`config.mk`:
```
export PLATFORM = asap7
export DESIGN_NAME = xs3_conv_arbiter_flat
export DESIGN_NICKNAME = d
export VERILOG_FILES = /design/src/rtl/xs3_conv_arbiter_if.sv /design/src/rtl/xs3_conv_arbiter.sv /design/src/flat_wrapper.sv
export SDC_FILE = /design/constraint.sdc
export NUM_CORES = 1
export LEC_CHECK = 0
export BUFFER_PORTS_ARGS = -buffer_cell BUFx2_ASAP7_75t_R
export CAP_MARGIN = 40
export CORE_ASPECT_RATIO = 1.75
export CORE_MARGIN = 1.2
export CORE_UTILIZATION = 38
export CORNER = TC
export CTS_BUF_LIST = BUFx8_ASAP7_75t_R
export CTS_CLUSTER_SIZE = 16
export DETAILED_ROUTE_END_ITERATION = 8
export GPL_ROUTABILITY_DRIVEN = 0
export PLACE_DENSITY = 0.69
export SYNTH_ARGS = -nofsm -noshare
export SYNTH_HDL_FRONTEND = slang
export SYNTH_SLANG_ARGS = --single-unit
```
`constraint.sdc`:
```
# times in ps, capacitances in fF
create_clock -name clk -period 340 [get_ports clk]
set_input_delay 68 -clock clk [delete_from_list [all_inputs] [get_ports clk]]
set_output_delay 68 -clock clk [all_outputs]
set_load 1 [all_outputs]
```
`src/rtl/xs3_conv_arbiter_if.sv`:
```
// rtl/xs3_conv_arbiter_if.sv - requester, response and serial converter signals of xs3_conv_arbiter
interface xs3_conv_arbiter_if #(
  parameter int N   = 4,
  parameter int IDW = 2
);
  logic [N-1:0]   req_valid;
  logic [4*N-1:0] req_bcd;
  logic [N-1:0]   req_ready;
  logic           resp_valid;
  logic [IDW-1:0] resp_id;
  logic [3:0]     resp_xs3;
  logic           resp_err;
  logic           conv_in;
  logic           conv_out;

  modport master (
    output req_valid, req_bcd, conv_out,
    input  req_ready, resp_valid, resp_id, resp_xs3, resp_err, conv_in
  );

  modport slave (
    input  req_valid, req_bcd, conv_out,
    output req_ready, resp_valid, resp_id, resp_xs3, resp_err, conv_in
  );
endinterface

```
`src/rtl/xs3_conv_arbiter.sv`:
```
// rtl/xs3_conv_arbiter.sv - round-robin sharing of one serial BCD-to-XS3 converter among N requesters
// Optional digit range check enabled by defining XS3_ARB_BCD_CHECK_EN.
module xs3_conv_arbiter #(
  parameter int N   = 4,
  parameter int IDW = 2
) (
  input logic              clk,
  input logic              rst,
  xs3_conv_arbiter_if.slave bus
);
  typedef enum logic [3:0] {
    PH0, PH1, PH2, PH3, PH4, PH5, PH6, PH7, PH8, WAIT
  } phase_t;

  phase_t         phase;
  logic [IDW-1:0] last;
  logic [IDW-1:0] gnt_idx;
  logic           gnt_found;
  logic [3:0]     gnt_bcd;
  logic           gnt_err;
  logic           grant_win;

  // cur_* belongs to the frame being fed in; res_* to the frame whose result is completing
  logic [3:0]     cur_bcd;
  logic [IDW-1:0] cur_id;
  logic           cur_busy;
  logic           cur_err;
  logic [IDW-1:0] res_id;
  logic           res_busy;
  logic           res_err;
  logic [2:0]     cap;

  assign grant_win = (phase == WAIT) || (phase == PH8);

  always_comb begin
    gnt_found = 1'b0;
    gnt_idx   = '0;
    for (int k = 1; k <= N; k++) begin
      if (!gnt_found && bus.req_valid[IDW'((int'(last) + k) % N)]) begin
        gnt_found = 1'b1;
        gnt_idx   = IDW'((int'(last) + k) % N);
      end
    end
    gnt_bcd = '0;
    for (int i = 0; i < N; i++) begin
      if (IDW'(i) == gnt_idx) gnt_bcd = bus.req_bcd[4*i +: 4];
    end
`ifdef XS3_ARB_BCD_CHECK_EN
    gnt_err = (gnt_bcd > 4'd9);
`else
    gnt_err = 1'b0;
`endif
  end

  always_comb begin
    bus.req_ready = '0;
    if (grant_win && gnt_found && !rst) bus.req_ready[gnt_idx] = 1'b1;
  end

  always_ff @(posedge clk or posedge rst) begin
    if (rst) begin
      phase          <= WAIT;
      last           <= IDW'(N - 1);
      cur_bcd        <= '0;
      cur_id         <= '0;
      cur_busy       <= 1'b0;
      cur_err        <= 1'b0;
      res_id         <= '0;
      res_busy       <= 1'b0;
      res_err        <= 1'b0;
      cap            <= '0;
      bus.resp_valid <= 1'b0;
      bus.resp_id    <= '0;
      bus.resp_xs3   <= '0;
      bus.resp_err   <= 1'b0;
      bus.conv_in    <= 1'b0;
    end else begin
      phase          <= grant_win ? PH0 : phase_t'(phase + 4'd1);
      bus.resp_valid <= 1'b0;
      bus.conv_in    <= 1'b0;
      case (phase)
        WAIT, PH8: begin
          if (phase == PH8) begin
            cap[2]   <= bus.conv_out;
            res_id   <= cur_id;
            res_busy <= cur_busy;
            res_err  <= cur_err;
          end else begin
            res_busy <= 1'b0;
          end
          cur_busy <= gnt_found;
          if (gnt_found) begin
            cur_bcd     <= gnt_bcd;
            cur_id      <= gnt_idx;
            cur_err     <= gnt_err;
            last        <= gnt_idx;
            bus.conv_in <= gnt_bcd[0] & ~gnt_err;
          end
        end
        PH0: begin
          bus.conv_in    <= cur_busy & ~cur_err & cur_bcd[1];
          bus.resp_valid <= res_busy;
          // bit 3 of the previous frame arrives only now, so it bypasses cap
          if (res_busy) begin
            bus.resp_id  <= res_id;
            bus.resp_xs3 <= res_err ? 4'd0 : {bus.conv_out, cap};
            bus.resp_err <= res_err;
          end
        end
        PH1: bus.conv_in <= cur_busy & ~cur_err & cur_bcd[2];
        PH2: bus.conv_in <= cur_busy & ~cur_err & cur_bcd[3];
        PH6: cap[0] <= bus.conv_out;
        PH7: cap[1] <= bus.conv_out;
        default: ;
      endcase
    end
  end
endmodule
```
`src/flat_wrapper.sv`:
```
// flat-port wrapper written by rule: the top's interface ports become plain ports
module xs3_conv_arbiter_flat 
#(
  parameter int N   = 4,
  parameter int IDW = 2
)
  (clk, rst, bus_req_valid, bus_req_bcd, bus_conv_out, bus_req_ready, bus_resp_valid, bus_resp_id, bus_resp_xs3, bus_resp_err, bus_conv_in);
  xs3_conv_arbiter_if #(.N(N), .IDW(IDW)) bus_i ();
  input logic clk;
  input logic rst;
  input wire logic [$bits(bus_i.req_valid)-1:0] bus_req_valid;
  input wire logic [$bits(bus_i.req_bcd)-1:0] bus_req_bcd;
  input wire logic [$bits(bus_i.conv_out)-1:0] bus_conv_out;
  output wire logic [$bits(bus_i.req_ready)-1:0] bus_req_ready;
  output wire logic [$bits(bus_i.resp_valid)-1:0] bus_resp_valid;
  output wire logic [$bits(bus_i.resp_id)-1:0] bus_resp_id;
  output wire logic [$bits(bus_i.resp_xs3)-1:0] bus_resp_xs3;
  output wire logic [$bits(bus_i.resp_err)-1:0] bus_resp_err;
  output wire logic [$bits(bus_i.conv_in)-1:0] bus_conv_in;
  assign bus_i.req_valid = bus_req_valid;
  assign bus_i.req_bcd = bus_req_bcd;
  assign bus_i.conv_out = bus_conv_out;
  assign bus_req_ready = bus_i.req_ready;
  assign bus_resp_valid = bus_i.resp_valid;
  assign bus_resp_id = bus_i.resp_id;
  assign bus_resp_xs3 = bus_i.resp_xs3;
  assign bus_resp_err = bus_i.resp_err;
  assign bus_conv_in = bus_i.conv_in;
  xs3_conv_arbiter #(.N(N), .IDW(IDW)) u_core (.clk(clk), .rst(rst), .bus(bus_i));
endmodule
```
`asap7_excerpts/config.mk`:
```
# Excerpt of asap7/config.mk
# A value set with ?= is a default, which the design's own settings replace.
export DONT_USE_CELLS          = *x1p*_ASAP7* *xp*_ASAP7*
export DONT_USE_CELLS          += SDF* ICG*
export PLACE_DENSITY ?= 0.60
export MIN_ROUTING_LAYER       ?= M2
export MIN_CLK_ROUTING_LAYER   ?= M4
export MAX_ROUTING_LAYER       ?= M7
```
`asap7_excerpts/tech.lef`:
```
# Excerpt of asap7/lef/asap7_tech_1x_201209.lef
LAYER M2
  TYPE ROUTING ;
  DIRECTION HORIZONTAL ;
  WIDTH 0.018 ;
  PITCH 0.045 0.036 ;
END M2
LAYER M3
  TYPE ROUTING ;
  DIRECTION VERTICAL ;
  PITCH 0.036 ;
  WIDTH 0.018 ;
END M3
LAYER M4
  TYPE ROUTING ;
  DIRECTION HORIZONTAL ;
  PITCH 0.048 ;
  WIDTH 0.024 ;
END M4
LAYER M5
  TYPE ROUTING ;
  DIRECTION VERTICAL ;
  PITCH 0.048 ;
  WIDTH 0.024 ;
END M5
LAYER M6
  TYPE ROUTING ;
  DIRECTION HORIZONTAL ;
  PITCH 0.064 ;
  WIDTH 0.032 ;
END M6
LAYER M7
  TYPE ROUTING ;
  DIRECTION VERTICAL ;
  PITCH 0.064 ;
  WIDTH 0.032 ;
  TYPE ROUTING ;
  DIRECTION VERTICAL ;
END M7
# Excerpt of asap7/lef/asap7sc7p5t_28_R_1x_220121a.lef
SITE asap7sc7p5t
  CLASS CORE ;
  SIZE 0.054 BY 0.270 ;
END asap7sc7p5t
```
`asap7_excerpts/setRC.tcl`:
```
# Excerpt of asap7/setRC.tcl
# Resistance in kohm and capacitance in fF, per um of wire. Final timing uses extracted values instead.
set_layer_rc -layer M2 -resistance 4.62311E-02 -capacitance 1.84542E-01
set_layer_rc -layer M3 -resistance 3.63251E-02 -capacitance 1.53955E-01
set_layer_rc -layer M4 -resistance 2.03083E-02 -capacitance 1.89434E-01
set_layer_rc -layer M5 -resistance 1.93005E-02 -capacitance 1.71593E-01
set_layer_rc -layer M6 -resistance 1.18619E-02 -capacitance 1.76146E-01
set_layer_rc -layer M7 -resistance 1.25311E-02 -capacitance 1.47030E-01
set_wire_rc -signal -resistance 3.23151E-02 -capacitance 1.73323E-01
set_wire_rc -clock -resistance 5.13971E-02 -capacitance 1.44549E-01
```
`asap7_excerpts/cells.lib`:
```
/* Parts of the Liberty data used for synthesis and timing (excerpt, values as in the source).
   Cells: for some kinds of gate, the type with the most total area after synthesis. Some cells of
   the worst setup path after synthesis are included. Delay tables are given for some arcs of that
   path, cut to the rows and columns near its slews and loads. Further tables are examples, with
   their first few index points only. Units and nominal conditions, the same in each file, are given
   once. Other cells, attributes and tables are omitted. */
/* asap7/lib/NLDM/asap7sc7p5t_INVBUF_RVT_TT_nldm_220122.lib.gz */
library (asap7sc7p5t_INVBUF_RVT_TT_nldm_211120) {
  delay_model : table_lookup;
  capacitive_load_unit (1,ff);
  leakage_power_unit : "1pW";
  time_unit : "1ps";
  voltage_unit : "1V";
  input_threshold_pct_fall : 50;
  input_threshold_pct_rise : 50;
  nom_temperature : 25;
  nom_voltage : 0.7;
  output_threshold_pct_fall : 50;
  output_threshold_pct_rise : 50;
  slew_lower_threshold_pct_fall : 10;
  slew_lower_threshold_pct_rise : 10;
  slew_upper_threshold_pct_fall : 90;
  slew_upper_threshold_pct_rise : 90;
  operating_conditions (PVT_0P7V_25C) {
    process : 1;
    temperature : 25;
    voltage : 0.7;
  }
  lu_table_template (delay_template_7x7_x1) {
    variable_1 : input_net_transition;
    variable_2 : total_output_net_capacitance;
  }
  cell (BUFx2_ASAP7_75t_R) {
    area : 0.0729;
    pin (Y) {
      direction : output;
      function : "A";
      timing () {
        related_pin : "A";
        timing_sense : positive_unate;
        timing_type : combinational;
        cell_fall (delay_template_7x7_x1) {
          index_1 ("10, 20, 40");
          index_2 ("2.88, 5.76, 11.52");
          values ( \
            "23.2247, 28.4881, 38.1668", \
            "26.8191, 32.0155, 41.7962", \
            "33.4216, 38.7057, 48.4234" \
          );
        }
      }
    }
    pin (A) {
      direction : input;
      capacitance : 0.534279;
    }
  }
  cell (INVx1_ASAP7_75t_R) {
    area : 0.04374;
    pin (Y) {
      direction : output;
      function : "!A";
      timing () {
        related_pin : "A";
        timing_sense : negative_unate;
        timing_type : combinational;
        cell_rise (delay_template_7x7_x1) {
          index_1 ("10, 20, 40, 80");
          index_2 ("0.72, 1.44, 2.88");
          values ( \
            "8.69936, 11.6159, 17.3129", \
            "11.5932, 15.2686, 21.1646", \
            "15.6899, 20.6986, 28.2361", \
            "21.0838, 28.1233, 38.7407" \
          );
        }
      }
    }
    pin (A) {
      direction : input;
      capacitance : 0.619928;
    }
  }
}
/* asap7/lib/NLDM/asap7sc7p5t_OA_RVT_TT_nldm_211120.lib.gz */
library (asap7sc7p5t_OA_RVT_TT_nldm_211120) {
  lu_table_template (delay_template_7x7_x1) {
    variable_1 : input_net_transition;
    variable_2 : total_output_net_capacitance;
  }
  cell (OA21x2_ASAP7_75t_R) {
    area : 0.10206;
    leakage_power () {
      value : 177.822;
    }
    pin (Y) {
      direction : output;
      function : "(A1 * B) + (A2 * B)";
    }
    pin (A1) {
      direction : input;
      capacitance : 0.554684;
    }
    pin (A2) {
      direction : input;
      capacitance : 0.584891;
    }
    pin (B) {
      direction : input;
      capacitance : 0.572654;
    }
  }
  cell (OAI21x1_ASAP7_75t_R) {
    area : 0.11664;
    pin (Y) {
      direction : output;
      function : "(!A1 * !A2) + (!B)";
      timing () {
        related_pin : "A1";
        timing_sense : negative_unate;
        timing_type : combinational;
        cell_fall (delay_template_7x7_x1) {
          index_1 ("20, 40");
          index_2 ("2.88, 5.76");
          values ( \
            "17.48, 25.8351", \
            "21.3603, 30.4874" \
          );
        }
      }
    }
    pin (A1) {
      direction : input;
      capacitance : 1.1124;
    }
    pin (A2) {
      direction : input;
      capacitance : 0.952497;
    }
    pin (B) {
      direction : input;
      capacitance : 1.25069;
    }
  }
}
/* asap7/lib/NLDM/asap7sc7p5t_SEQ_RVT_TT_nldm_220123.lib */
library (asap7sc7p5t_SEQ_RVT_TT_nldm_220123) {
  lu_table_template (delay_template_7x7) {
    variable_1 : input_net_transition;
    variable_2 : total_output_net_capacitance;
  }
  power_lut_template (passive_power_template_7x1) {
    variable_1 : input_transition_time;
  }
  cell (DFFASRHQNx1_ASAP7_75t_R) {
    area : 0.37908;
    leakage_power () {
      value : 288.555;
    }
    pin (QN) {
      direction : output;
      function : "IQN";
      timing () {
        related_pin : "CLK";
        timing_sense : non_unate;
        timing_type : rising_edge;
        cell_fall (delay_template_7x7) {
          index_1 ("5, 10");
          index_2 ("2.88, 5.76");
          values ( \
            "67.2161, 80.6453", \
            "68.9454, 82.3745" \
          );
        }
      }
    }
    pin (CLK) {
      direction : input;
      capacitance : 0.462899;
      internal_power () {
        when : "(!D * !RESETN * !SETN * !QN)";
        rise_power (passive_power_template_7x1) {
          index_1 ("5, 10");
          values ( \
            "0.267014, 0.264108" \
          );
        }
      }
    }
    pin (D) {
      direction : input;
      capacitance : 0.561679;
    }
    pin (RESETN) {
      direction : input;
      capacitance : 0.73979;
    }
    pin (SETN) {
      direction : input;
      capacitance : 1.07945;
    }
    ff (IQN,IQNN) {
      clear : "!SETN";
      clocked_on : "CLK";
      next_state : "!D";
      preset : "!RESETN";
    }
  }
}
/* asap7/lib/NLDM/asap7sc7p5t_SIMPLE_RVT_TT_nldm_211120.lib.gz */
library (asap7sc7p5t_SIMPLE_RVT_TT_nldm_211120) {
  lu_table_template (delay_template_7x7_x1) {
    variable_1 : input_net_transition;
    variable_2 : total_output_net_capacitance;
  }
  cell (AND3x1_ASAP7_75t_R) {
    area : 0.08748;
    pin (Y) {
      direction : output;
      function : "(A * B * C)";
      timing () {
        related_pin : "B";
        timing_sense : positive_unate;
        timing_type : combinational;
        cell_rise (delay_template_7x7_x1) {
          index_1 ("10, 20, 40");
          index_2 ("1.44, 2.88");
          values ( \
            "27.8392, 34.2918", \
            "30.0796, 36.5231", \
            "34.1009, 40.6426" \
          );
        }
      }
    }
    pin (A) {
      direction : input;
      capacitance : 0.589755;
    }
    pin (B) {
      direction : input;
      capacitance : 0.553015;
    }
    pin (C) {
      direction : input;
      capacitance : 0.55229;
    }
  }
  cell (NAND2x1_ASAP7_75t_R) {
    area : 0.08748;
    leakage_power () {
      value : 91.2355;
    }
    pin (Y) {
      direction : output;
      function : "(!A) + (!B)";
    }
    pin (A) {
      direction : input;
      capacitance : 0.990183;
    }
    pin (B) {
      direction : input;
      capacitance : 0.990331;
    }
  }
  cell (OR3x1_ASAP7_75t_R) {
    area : 0.08748;
    leakage_power () {
      value : 98.7865;
    }
    pin (Y) {
      direction : output;
      function : "(A) + (B) + (C)";
    }
    pin (A) {
      direction : input;
      capacitance : 0.591509;
    }
    pin (B) {
      direction : input;
      capacitance : 0.553062;
    }
    pin (C) {
      direction : input;
      capacitance : 0.553348;
    }
  }
}
```
Word-level counts from Yosys, hierarchy flattened

Cells that the tools add are included.

$add $sub $neg: 5
Order comparisons: 6
Equality and inequality tests: 9
Multiplexer cells: 32
Bitwise logic cells: 3
Reduce and logical (&&, ||, !) cells: 17

Operator list:

| cell                                                        | count |
|---|---|
| two-way mux 4 bit                                           | 6 |
| less-than comparator 2 x 4 -> 1 bit (second input constant) | 4 |
| two-way mux 1 bit                                           | 16 |
| binary-select mux 1 bit (select 2 bit)                      | 4 |
| == test 4 x 3 -> 1 bit (second input constant)              | 2 |
| == test 4 bit (second input constant)                       | 2 |
| two-way mux 2 bit                                           | 4 |
| logical AND 1 bit                                           | 6 |
| AND reduction 2 bit                                         | 3 |
| adder 2 x 1 -> 2 bit (second input constant)                | 2 |
| adder 2 bit (second input constant)                         | 2 |
| adder 4 x 1 -> 4 bit (second input constant)                | 1 |
| == test 2 bit (first input constant)                        | 2 |
| == test 4 x 1 -> 1 bit (second input constant)              | 1 |
| == test 4 x 2 -> 1 bit (second input constant)              | 1 |
| zero test 1 bit                                             | 4 |
| zero test 4 bit                                             | 1 |
| one-hot mux 1 bit (4 select lines)                          | 1 |
| bitwise AND 1 bit                                           | 3 |
| less-than comparator 2 x 3 -> 1 bit (second input constant) | 1 |
| demux 1 bit (select 2 bit)                                  | 1 |
| == test 1 x 2 -> 1 bit (first input constant)               | 1 |
| >= comparator 2 x 1 -> 1 bit (second input constant)        | 1 |
| zero test 2 bit                                             | 1 |
| other kinds (2)                                             | 2 |

Register bits after elaboration: 27
Input port bits: 23
Output and inout port bits: 13
Logic and storage cells: 86

Longest topological paths before layout

Word-level depth: 21
Gate-level depth with buffers: 7
Depth with buffers taken out: 6

Least setup slack after synthesis

OpenSTA, ideal clock, no wires.

Kind: register to output
Start point: register u_core.last[1]
End point: output port bus_req_ready[2]
Arrival time: 238.8 ps
Data required time: 272.0 ps
Setup slack: 33.2 ps
Stages on the path, launching flop included: 7
Path buffers: 1
Path through: DFFASRHQNx1 INVx1 AND3x1 OAI21x1 BUFx2 OR4x1 INVx1

Word-level cells in the longest chain between the ends: 19
Elaborated cells between the ends (all ways): 38
Classes of those cells: add/sub: 4; order compare: 2; mux: 23; reduce/logical: 9

RTL lines:

| element                                                                                                          | RTL line                                       | RTL |
|---|---|---|
| start, declared                                                                                                  | xs3_conv_arbiter.sv:16                         | `logic [IDW-1:0] last;` |
| start signal, assigned                                                                                           | xs3_conv_arbiter.sv:63                         | `last <= IDW'(N - 1);` |
| start signal, assigned                                                                                           | xs3_conv_arbiter.sv:96                         | `last <= gnt_idx;` |
| adder 2 x 1 -> 2 bit                                                                                             | xs3_conv_arbiter.sv:39, xs3_conv_arbiter.sv:41 |  |
| binary-select mux 1 bit (select 2 bit)                                                                           | xs3_conv_arbiter.sv:39                         | `if (!gnt_found && bus.req_valid[IDW'((int'(last) + k) % N)]) begin` |
| two-way mux 1 bit (implied by the code) (2 in series)                                                            | xs3_conv_arbiter.sv:39                         |  |
| two-way mux 1 bit                                                                                                | xs3_conv_arbiter.sv:39                         |  |
| zero test 1 bit                                                                                                  | xs3_conv_arbiter.sv:39                         |  |
| logical AND 1 bit                                                                                                | xs3_conv_arbiter.sv:39                         |  |
| two-way mux 1 bit                                                                                                | xs3_conv_arbiter.sv:39                         |  |
| zero test 1 bit                                                                                                  | xs3_conv_arbiter.sv:39                         |  |
| [2 not listed]                                                                                                   | --                                             |  |
| zero test 1 bit                                                                                                  | xs3_conv_arbiter.sv:39                         |  |
| logical AND 1 bit                                                                                                | xs3_conv_arbiter.sv:39                         |  |
| two-way mux 2 bit                                                                                                | xs3_conv_arbiter.sv:39                         |  |
| less-than comparator 2 x 3 -> 1 bit (implied by the code) / >= comparator 2 x 1 -> 1 bit (equally long branches) | xs3_conv_arbiter.sv:57                         | `if (grant_win && gnt_found && !rst) bus.req_ready[gnt_idx] = 1'b1;` |
| logical AND 1 bit (implied by the code)                                                                          | xs3_conv_arbiter.sv:57                         |  |
| two-way mux 1 bit (implied by the code)                                                                          | xs3_conv_arbiter.sv:57                         |  |
| demux 1 bit (select 2 bit)                                                                                       | xs3_conv_arbiter.sv:57                         |  |
| two-way mux 4 bit (*)                                                                                            | xs3_conv_arbiter.sv:57                         |  |
| end, declared                                                                                                    | flat_wrapper.sv:14                             | `output wire logic [$bits(bus_i.req_ready)-1:0] bus_req_ready;` |

Every way passes the cells marked *; elsewhere a longest branch is shown, timed or not. The select of a mux whose other input is x is not followed.

Final worst setup path

Same ends and word-level chain as after synthesis.

The excerpt's cells in the synthesized netlist

Cells by type:

| library cell                  | count | area of all instances (sq um) |
|---|---|---|
| DFFASRHQNx1                   | 26    | 9.856 |
| NAND2x1                       | 15    | 1.312 |
| OA21x2                        | 11    | 1.123 |
| OR3x1                         | 12    | 1.050 |
| INVx1                         | 22    | 0.962 |
| OAI21x1                       | 7     | 0.816 |
| AND3x1                        | 9     | 0.787 |
| BUFx2                         | 4     | 0.292 |
| types not in the excerpt (20) | 48    | 5.511 |
| all cells                     | 154   | 21.710 |

Worst setup path after synthesis, arc by arc

OpenSTA, ideal clock, no wires.

Kind: register to output
Clock arrival at the launching flip-flop: 0.0 ps

Arc by arc:

| library cell | timing arc | transitions  | slew at the input (ps) | output load (fF) | cell delay (ps) |
|---|---|---|---|---|---|
| DFFASRHQNx1  | CLK to QN  | rise to fall | 0.0                    | 4.61             | 73.6 |
| INVx1        | A to Y     | fall to rise | 49.2                   | 2.06             | 26.0 |
| AND3x1       | B to Y     | rise to rise | 30.3                   | 1.66             | 33.1 |
| OAI21x1      | A1 to Y    | rise to fall | 21.6                   | 3.58             | 19.8 |
| BUFx2        | A to Y     | fall to fall | 29.6                   | 5.85             | 35.4 |
| OR4x1        | D to Y     | fall to fall | 24.3                   | 0.62             | 39.7 |
| INVx1        | A to Y     | fall to rise | 14.3                   | 1.00             | 11.2 |

Arrival time: 238.8 ps
Data required time: 272.0 ps
Setup slack: 33.2 ps

==> key figures <==
Clock tree
  – Clk pin slew, worst setup/hold paths: 17 ps
  – # hold bufs at CTS: 0
  – CTS tree: done
  – Root Driver: BUFx8
  – CTS max path bufs: 2
  – Clock tree sinks: 26
  – TritonCTS Buffers: 3
  – Clk Latency, worst-skew pair: 46 ps
  – # H-tree levels: 1

Final layout
  – Layout overhead on the synthesized area: 31.1%
  – Post-route insts no fill: 294
  – Fillcell total: 309
  – NumNets Final: 247
  – Fraction of layout cells with a size suffix above 1: 35.6%
  – Number of diodes: 0

Power and ir drop
  – Leak pwr: 20.2 nW
  – Max VDD drop: 3480 uV
  – Pwr dens: 7150 nW/um^2
  – Logic pwr share: 26.4%
  – Psw: 0.0601 mW
  – Clock share of power: 27.4%
  – Cell internal pwr: 0.143 mW
  – Power share of the sequential group: 46.2%
  – Net Sw Frac: 29.5%

Detailed routing
  – M2 Routed Length: 138 um
  – Total M3 wirelength after detailed routing: 195 um
  – DRC: 0
  – Post-route ant nets: 0
  – Routed len/inst: 1.29 um
  – DRT Pass-1 Iters: 2
  – Via count: 1,521
  – Vias/cell: 5.17
  – Iteration-0 DRC count of the detailed router: 37
  – M4 routed WL: 31 um
  – Final WL: 378 um

Global route
  – Most crowded layer after global routing: M3
  – GR Util All Layers: 4.95%
  – M3 usage: 10.5%
  – Vias in the first global route: 1,539
  – Grt M4 use: 1.93%
  – First-pass GRT wire length: 669 um
  – Grt ovf: 0
  – Largest net degree at the start of global routing: 27
  – M2 Usage GRT: 9.79%

STA
  – Slew Viols, Final: 0
  – Worst slew margin: 69.7%
  – Hold Fails Final Rpt: 0
  – # setup viols final: 1
  – Clk_skew: 2.20 ps
  – Unrepaired setup endpoints after global routing: true
  – Fin Setup TNS: -8.86 ps
  – Period utilization: 103%
  – Pin slew with the least headroom to its limit: 97.1 ps
  – Tmin final: 349 ps
  – Fmax: 2870 MHz
  – Min setup slack post-route: -8.86 ps

Outcome
  – Failing checks: negative setup slack
  – Outcome: finished with violations

Setup path
  – CP startpoint kind: register
  – Critical Path AT: 281 ps
  – Slowest CP cell: DFFASRHQNx1
  – Worst Path Max Fanout: 5
  – CP delay by family, top: flip-flops
  – CP required: 272 ps
  – Critical Path End Type: output port
  – CP max stage delay: 76 ps
  – Crit-path cells: AND2x2 -> AO21x1 -> AO221x2 -> OR4x1 -> INVx1 -> BUFx3
  – WS Path Type: register to output port
  – Buf+Inv Stages, Crit Path: 2

Logic synthesis
  – Synth Cell Area: 21.7 um^2
  – Async S/R FF share, synth: 100%
  – Post-synthesis sequential area ratio: 45.4%
  – Synth area leaders: DFFASRHQNx1 45%, NAND2x1 6.0%, OA21x2 5.2%
  – Synth top area share: 45.4%
  – Most common flop cell mapped by yosys: DFFASRHQNx1
  – Synth cell count leaders: 26 x DFFASRHQNx1, 22 x INVx1, 15 x NAND2x1
  – Syn Area/Cell: 0.141 um^2
  – Syn Inst Count: 154
  – Distinct cells, synth: 28
  – Most numerous cell in the Yosys netlist: DFFASRHQNx1
  – Yosys warning total: 1
  – Area leader, netlist: DFFASRHQNx1
  – Synth Register Bits: 26

Floorplan
  – Num rows: 36
  – Die area: 101 um^2
  – Initial Util: 39.4%
  – Core footprint: 55.1 um^2
  – Die X: 8.11 um
  – IO Count: 36
  – Chip height: 12.4 um

Job
  – Number of max-cap violations: 0

Placement
  – Number of I/O port buffers: 34
  – DPL Wire Length: 311 um
  – Placed insts: 287

Min path
  – Worst Hold Class: primary input to register
[flip-flops by register name, indices dropped and copies added, names as in the netlist, 2 cells and up]
register and flops:
u_core.bus.resp_xs3 4, u_core.cap 3, u_core.res_id 2, u_core.cur_bcd 3, u_core.bus.resp_id 2, u_core.cur_id 2
u_core.last 2, u_core.phase 4
[metal layers]
layer | vias to the layer above | share of wire (%)
M1 | 627 | -
M2 | 815 | 37
M3 | 69 | 52
M4 | 10 | 8.2
M5 | 0 | 3.2
M6 | 0 | 0
M7 | - | 0
[cell families (layout without fill, tap and decap cells)]
logic type | count (synthesis) | count (layout) | synth area share, %
buf+inv | 27 | 70 | 6.45
other cells | 2 | 27 | 0.403
flops | 26 | 26 | 45.4
compound gates | 41 | 41 | 22.6
xor+xnor | 2 | 2 | 1.48
simple gates | 56 | 56 | 23.7
[cells in the final DEF (no fill, tap or decap), drive strengths merged]
cell type,Yosys,routed
BUF,5,48
DFFASRHQN,26,26
TIEHI,1,26
INV,22,22
NAND2,16,16
OR3,12,12
OA21,11,11
AND3,9,9
AND2,8,8
OAI21,7,7
AOI21,7,7
AO21,5,5
OA211,4,4
NOR2,4,4
OR4,3,3
AOI211,3,3
OR2,2,2
XNOR2,2,2
AND4,2,2
AO22,1,1
AOI221,1,1
OA31,1,1
AO221,1,1
TIELO,1,1
[timing repair]
item / in CTS / in global routing
setup buffers: 2 / 2
endpoints found under the hold margin: 0 / 0
pin swaps: 3 / 0
resized for setup: 1 / 1
setup endpoints to repair: 2 / 3
[metrics by stage]
| stage | total power [mW] | utilization, % | setup slack, ps | hold slack (ps) | instance area, um^2 |
|---|---|---|---|---|---|
| after floorplan | 0.132 | - | 33.2 | 53.9 | 22.8 |
| after global placement | 0.145 | 50.0 | 29.4 | 55.7 | 27.6 |
| after detailed placement | 0.145 | 50.0 | 28.1 | 56.5 | 27.6 |
| after CTS | 0.202 | 51.3 | -7.92 | 50.7 | 28.3 |
| after global routing | 0.211 | 51.6 | -18.9 | 50.6 | 28.5 |
| final | 0.203 | 51.6 | -8.86 | 50.6 | 28.5 |
[power groups by stage]
| stage | registers, mW | clock network [mW] | logic (mW) |
|---|---|---|---|
| after global placement | 0.0959 | 0 | 0.0488 |
| after floorplan | 0.0949 | 0 | 0.0368 |
| final | 0.0939 | 0.0558 | 0.0537 |
| after detailed placement | 0.0960 | 0 | 0.0493 |
| after global routing | 0.0947 | 0.0589 | 0.0571 |
| after CTS | 0.0941 | 0.0566 | 0.0517 |
[final cells by class]
cell class	count	area [um^2]	share of cell area, %
clock buffers	3	0.525	1.84
inverters	22	0.962	3.38
flip-flops and latches	26	9.86	34.6
tie cells	27	1.18	4.15
repair buffers	45	3.47	12.2
multi-input cells	99	10.4	36.4
well taps	72	2.10	7.38
[path summary, 6_finish.rpt]
path | from | endpoint | slack [ps] | depth (start not counted)
worst max-delay path | u_core.last[1] | bus_req_ready[2] | -9 | 6
worst min-delay path | bus_conv_out | u_core.cap[1] | 51 | 2
worst max register to register | u_core.last[1] | u_core.cur_bcd[2] | 48 | 8
worst min register to register | u_core.res_busy | u_core.res_busy | 57 | 1
max in group asynchronous | rst | u_core.last[1] | 234 | 3
min in group asynchronous | rst | u_core.cur_bcd[3] | 58 | 3
Power figures use the tool's default switching activity.
